## src/rtl/gpr_wb_scoreboard.sv

```systemverilog
// General-purpose register file with a writeback receiver, two bypassed read ports
// and a per-register pending scoreboard that decode sets at issue and writeback clears.
module gpr_wb_scoreboard #(
  parameter int REG_ADDR_WIDTH = 5,
  parameter int DATA_WIDTH     = 32,
  parameter int NR_REGS        = 32
) (
  input  logic                      clk,
  input  logic                      rst,
  input  logic                      wb_valid,
  output logic                      wb_ready,
  input  logic                      wb_wen,
  input  logic [REG_ADDR_WIDTH-1:0] wb_waddr,
  input  logic [DATA_WIDTH-1:0]     wb_wdata,
  input  logic                      iss_valid,
  input  logic [REG_ADDR_WIDTH-1:0] iss_rd,
  output logic                      iss_ready,
  input  logic [REG_ADDR_WIDTH-1:0] rs1_addr,
  output logic [DATA_WIDTH-1:0]     rs1_data,
  output logic                      rs1_busy,
  input  logic [REG_ADDR_WIDTH-1:0] rs2_addr,
  output logic [DATA_WIDTH-1:0]     rs2_data,
  output logic                      rs2_busy,
  output logic [REG_ADDR_WIDTH:0]   pending_cnt
);

  localparam int DEPTH = 1 << REG_ADDR_WIDTH;
  localparam int CNT_W = REG_ADDR_WIDTH + 1;

  // Storage spans the full index space; entries at or above NR_REGS are never written
  // or set, so they stay at their reset value and fold away in synthesis.
  logic [DATA_WIDTH-1:0] regs_q [DEPTH];
  logic [DEPTH-1:0]      busy_q, busy_d;
  logic [CNT_W-1:0]      cnt_q, cnt_d;

  logic wb_fire, wb_legal, clr_en, wr_en;
  logic iss_fire, iss_legal, set_en;
  logic cnt_inc, cnt_dec;

  function automatic logic idx_legal(input logic [REG_ADDR_WIDTH-1:0] a);
    return (a != '0) && (int'(a) < NR_REGS);
  endfunction

  function automatic logic [CNT_W-1:0] cnt_step(input logic [CNT_W-1:0] c,
                                                input logic inc, input logic dec);
    logic [CNT_W-1:0] r;
    r = c;
    if (inc && !dec) begin
      if (c != CNT_W'(NR_REGS - 1)) r = c + 1'b1;
    end else if (dec && !inc) begin
      if (c != '0) r = c - 1'b1;
    end
    return r;
  endfunction

  function automatic logic [DATA_WIDTH-1:0] read_port(input logic [REG_ADDR_WIDTH-1:0] a,
                                                      input logic byp,
                                                      input logic [DATA_WIDTH-1:0] byp_data,
                                                      input logic [DATA_WIDTH-1:0] stored);
    logic [DATA_WIDTH-1:0] r;
    r = '0;
    if (idx_legal(a)) r = byp ? byp_data : stored;
    return r;
  endfunction

  always_comb begin
    wb_ready  = ~rst;
    wb_fire   = wb_valid & wb_ready;
    wb_legal  = idx_legal(wb_waddr);
    clr_en    = wb_fire & wb_legal;
    wr_en     = clr_en & wb_wen;
    iss_legal = idx_legal(iss_rd);
    // A writeback retiring the same destination this cycle releases the WAW stall.
    iss_ready = ~rst & ~(iss_legal & busy_q[iss_rd] & ~(wb_fire & (wb_waddr == iss_rd)));
    iss_fire  = iss_valid & iss_ready;
    set_en    = iss_fire & iss_legal;
  end

  always_comb begin
    busy_d = busy_q;
    if (clr_en) busy_d[wb_waddr] = 1'b0;
    if (set_en) busy_d[iss_rd] = 1'b1;
  end

  // Count only real transitions of the busy vector so the counter tracks its popcount.
  always_comb begin
    cnt_inc = set_en & ~busy_q[iss_rd];
    cnt_dec = clr_en & busy_q[wb_waddr] & ~(set_en & (iss_rd == wb_waddr));
    cnt_d   = cnt_step(cnt_q, cnt_inc, cnt_dec);
  end

  always_comb begin
    rs1_data = read_port(rs1_addr, wr_en & (wb_waddr == rs1_addr), wb_wdata, regs_q[rs1_addr]);
    rs2_data = read_port(rs2_addr, wr_en & (wb_waddr == rs2_addr), wb_wdata, regs_q[rs2_addr]);
    rs1_busy = idx_legal(rs1_addr) & busy_q[rs1_addr] & ~(wb_fire & (wb_waddr == rs1_addr));
    rs2_busy = idx_legal(rs2_addr) & busy_q[rs2_addr] & ~(wb_fire & (wb_waddr == rs2_addr));
  end

  always_ff @(posedge clk) begin
    if (rst) begin
      busy_q <= '0;
      cnt_q  <= '0;
      for (int i = 0; i < DEPTH; i++) regs_q[i] <= '0;
    end else begin
      busy_q <= busy_d;
      cnt_q  <= cnt_d;
      if (wr_en) regs_q[wb_waddr] <= wb_wdata;
    end
  end

  assign pending_cnt = cnt_q;

endmodule

```

## config.mk

```make
export PLATFORM = ihp-sg13g2
export DESIGN_NAME = gpr_wb_scoreboard
export DESIGN_NICKNAME = d
export VERILOG_FILES = /design/src/rtl/gpr_wb_scoreboard.sv
export SDC_FILE = /design/constraint.sdc
export NUM_CORES = 2
export LEC_CHECK = 0
export BUFFER_PORTS_ARGS = -buffer_cell sg13g2_buf_2
export CORE_MARGIN = 24
export CORE_UTILIZATION = 57
export DETAILED_ROUTE_END_ITERATION = 8
export PLACE_DENSITY = 0.81
export SLEW_MARGIN = 30
export SYNTH_ARGS = -nofsm -noshare
export SYNTH_HDL_FRONTEND = slang
export SYNTH_SLANG_ARGS = --single-unit
export TNS_END_PERCENT = 100
```

## constraint.sdc

```tcl
create_clock -name clk -period 1.6 [get_ports clk]
set_input_delay 0.16 -clock clk [delete_from_list [all_inputs] [get_ports clk]]
set_output_delay 0.16 -clock clk [all_outputs]
set_load 0.03 [all_outputs]
```

==> metrics.md <==
| Metric | Value |
|---|---|
| Result of the run | complete, but fails checks |
| Violated checks | fanout limit, setup timing |
| Power per unit of standard cell area | 448.5 mW/mm² |
| Fraction of layout cells with a size suffix above 1 | 19.98% |
| Global route total overflow | 0 |
| Share of power burned in combinational logic | under 10% |
| Critical path endpoint category | output pin |
| DRT Pass-1 Iters | 5 |
| CTS root buf | buf_16 |
| Die span in x | approximately 490 µm |
| Worst IR Drop VDD | 15.81 mV |
| Post-layout instance count excluding filler cells | 8548 |
| Worst relative slew slack | 82.48% |
| Synthesis-to-layout area growth | 32.01% |
| Worst path top cell family by delay | simple AND/OR/NAND/NOR gates |
| Clock tree buffer depth | 4 |
| Tightest Pin Transition | 0.4394 ns |
| Crit-path cells | mux4_1 > or2_1 > nand3_1 > and2_1 > o21ai_1 > nand3_1 > o21ai_1 > buf_2 |
| Detail-routed net length per standard cell | 42.60 µm |
| Hpwl dp | 236.8 mm |
| Cell count after synthesis | 6338 |
| Tap cell count | 0 |
| CP max-delay cell | nand3_1 |
| Worst slack at placement | -0.4881 ns |
| Final critical path time including I/O delays and setup | 2.004 ns |
| Clock-pin slew reported for the worst setup and hold paths after clock tree synthesis | 0.03 ns |
| Final-report setup violation count | 109 |
| Detailed-route via count | 64210 |
| Die Area | 0.2393 mm² |
| Number of hold violations in the final report | 0 |
| Worst Hold Slack | around 0.13 ns |
| Achievable Freq | about 500 MHz |
| Global routing usage summed across all routing layers | 18.32% |
| Critical Path Max Stage Delay | 0.29 ns |
| Flop pwr share | 53.5% |
| Share of the yosys chip area belonging to registers | 45.43% |
| Power consumption | 65690 µW |
| Count of fill cells added during filler insertion | 6751 |
| Average instance area after synthesis | 17.51 µm² |
| Share of the clock period used by the worst path | 125.3% |
| Vias in the first global route | 57950 |
| Maximum number of pins on one net before global-route repair | 17 |
| Crit Path Category | flip-flop to output pin |
| Post-route cell area | 0.1465 mm² |
| ANT nets after route | 0 |
| Number of buffers created by CTS | 178 |
| Number of max-fanout violations in the final report | 1 |
| Placed Instances | 8196 |
| Count of max-cap constraint violations | 0 |
| Skew final | around 0.011 ns |
| Startpoint class of the critical path | flip-flop |
| Wire length reported by the detailed router | 364.2 mm |
| Post-synthesis cell type count | 38 |
| Port buffer count | 130 |
| Clock network fraction of design power | a little under two fifths |
| Summed instance area of the synthesized netlist | 0.1110 mm² |
| Cell row count | 116 |
| Post-synthesis sequential element count | just over 1000 |
| CP required | between 1 and 1.5 ns |
| Total number of nets in the final design | 8604 |
| Post-Place Cell Area | 0.1337 mm² |
| Switching pwr | 11540 µW |
| TritonCTS clock tree | built |
| Mean number of vias per cell | 7.512 |
| GPL Wtd Cong | 0.5499 |
| Cell-internal power | 54150 µW |
| Clock latency at the later pin of the worst-skew pair | 0.42 ns |
| First-pass GRT wire length | roughly 500 mm |
| Number of antenna violations at the first check in global routing | 1 |
| Number of ports placed on the die boundary | approximately 130 |
| Sw Share | around 18% |
| Worst hold path class | input pin to flip-flop |
| Number of sinks handled by clock tree synthesis | 1029 |
| Data arrival at the endpoint of the critical path | 1.84 ns |
| Core footprint | 0.1934 mm² |
| Final worst-path setup slack | -0.4043 ns |
| Critical Path Fanout Max | 3 |
| First DRT Iteration DRCs | around 8000 |
| Leading register cell type out of synthesis | dfrbpq_1 |
| Die H | 489.2 µm |
| RSZ-0062 raised after global routing | yes |
| Number of design rule violations left after detail routing | 0 |
| CTS H-Tree Depth | 5 |
| Number of max-slew violations in the final report | 0 |
| Initial standard-cell utilization of the core | 57.37% |
| WP buf/inv | 1 |
| Leakage power of the design | ~4.4 µW |
| Ys Warns | 1 |
[final cells by class]
cell class                 count  area (µm²)  share of cell area (%)
antenna                        1       5.443                0.003716
timing repair buffer        1765       24830                   16.95
inverter                      59       328.4                  0.2242
sequential                  1029       51070                   34.87
clock buffer                 180        8143                   5.559
multi-input combinational   4485       54630                   37.30
tie                         1029        7468                   5.098
[through the flow]
| stage | TNS, ns | util, % |
|---|---|---|
| finish | -14.67 | 75.73 |
| global placement | -42.46 | 69.08 |
| detailed placement | -65.16 | 69.10 |
| global route | -25.23 | 75.73 |
| CTS | -11.65 | 75.28 |
| floorplan | -0.008519 | - |
[cell families (layout without fill, tap and decap cells)]
kind of cell	Yosys count	after routing	share of synthesized area [%]
compound gates	1393	1393	11.80
xor+xnor	16	16	0.2093
buf+inv	823	2004	6.097
flops	1029	1029	45.43
mux	665	665	20.26
other cells	1	1030	0.006541
simple gates	2411	2411	16.19
[power groups by stage]
stage	Clock, µW	Combinational (µW)	Sequential, µW
final	25000	5570	35100
after global routing	25600	5730	35100
after CTS	24500	5190	35100
after detailed placement	0	4850	35300
after global placement	0	4770	35300
after floorplan	0	3160	35300
[Yosys cell counts (11+ instances only)]
cell,instances,area [µm²]
nand2b_1,52,471.7
mux2_1,143,2595
buf_4,12,174.2
mux4_1,522,19890
a21oi_1,133,1207
o21ai_1,1123,10190
a22oi_1,76,824.5
a221oi_1,52,754.8
inv_1,58,315.7
nor2b_1,48,435.5
and2_1,12,108.9
nor3_1,28,254.0
buf_8,11,259.5
buf_2,327,2967
dfrbpq_1,1029,50410
nand3_1,18,163.3
nor2_1,126,914.5
or2_1,15,136.1
buf_1,413,2997
nand2_1,2080,15100
[worst reg2reg max path, stage by stage (launching register included)]
cell and delay [ns]:
dfrbpq_1 0.22, mux4_1 0.25, nand2_1 0.07, nand4_1 0.11, buf_2 0.12, o21ai_1 0.16
buf_2 0.13, buf_1 0.07, a221oi_1 0.07, buf_2 0.13, nor2b_2 0.10, o21ai_1 0.12
and3_1 0.15
[per-layer routing]
layer / up-vias / GRT usage, % / wire length (µm)
Metal1: 26760 / - / -
Metal2: 30110 / 44.96 / 158000
Metal3: 7075 / 25.70 / 140800
Metal4: 270 / 4.732 / 62830
Metal5: - / 0.1899 / 2554
[state kept, by name (all words and copies together), names as in the netlist]
register,count
busy_q,31
pending_cnt,6
regs_q,992
[path summary, 6_finish.rpt]
path | startpoint | slack, ns | cells past startpoint | endpoint
max reg2reg | busy_q[7] | -0.23 | 12 | pending_cnt[1]
max | regs_q[21][27] | -0.40 | 8 | rs2_data[27]
min | wb_wdata[26] | 0.13 | 4 | regs_q[2][26]
min reg2reg | regs_q[27][11] | 0.31 | 2 | regs_q[27][11]
[cells in the final DEF (no fill, tap or decap), drive strengths merged, types with 59 or more instances in the layout]
cell type,count
a21oi,136
dfrbpq,1029
nand2,2081
a22oi,76
tiehi,1029
o21ai,1123
buf,1917
mux2,143
nor2,128
mux4,522
inv,59
[what timing repair did]
item	4_1_cts	5_1_grt
hold endpoints to repair	82	0
resized for setup	586	185
pin swaps	173	118
gates cloned	0	0
setup endpoints to repair	93	105
hold buffers	28	0
setup buffers	109	43
Power figures use the tool's default switching activity.
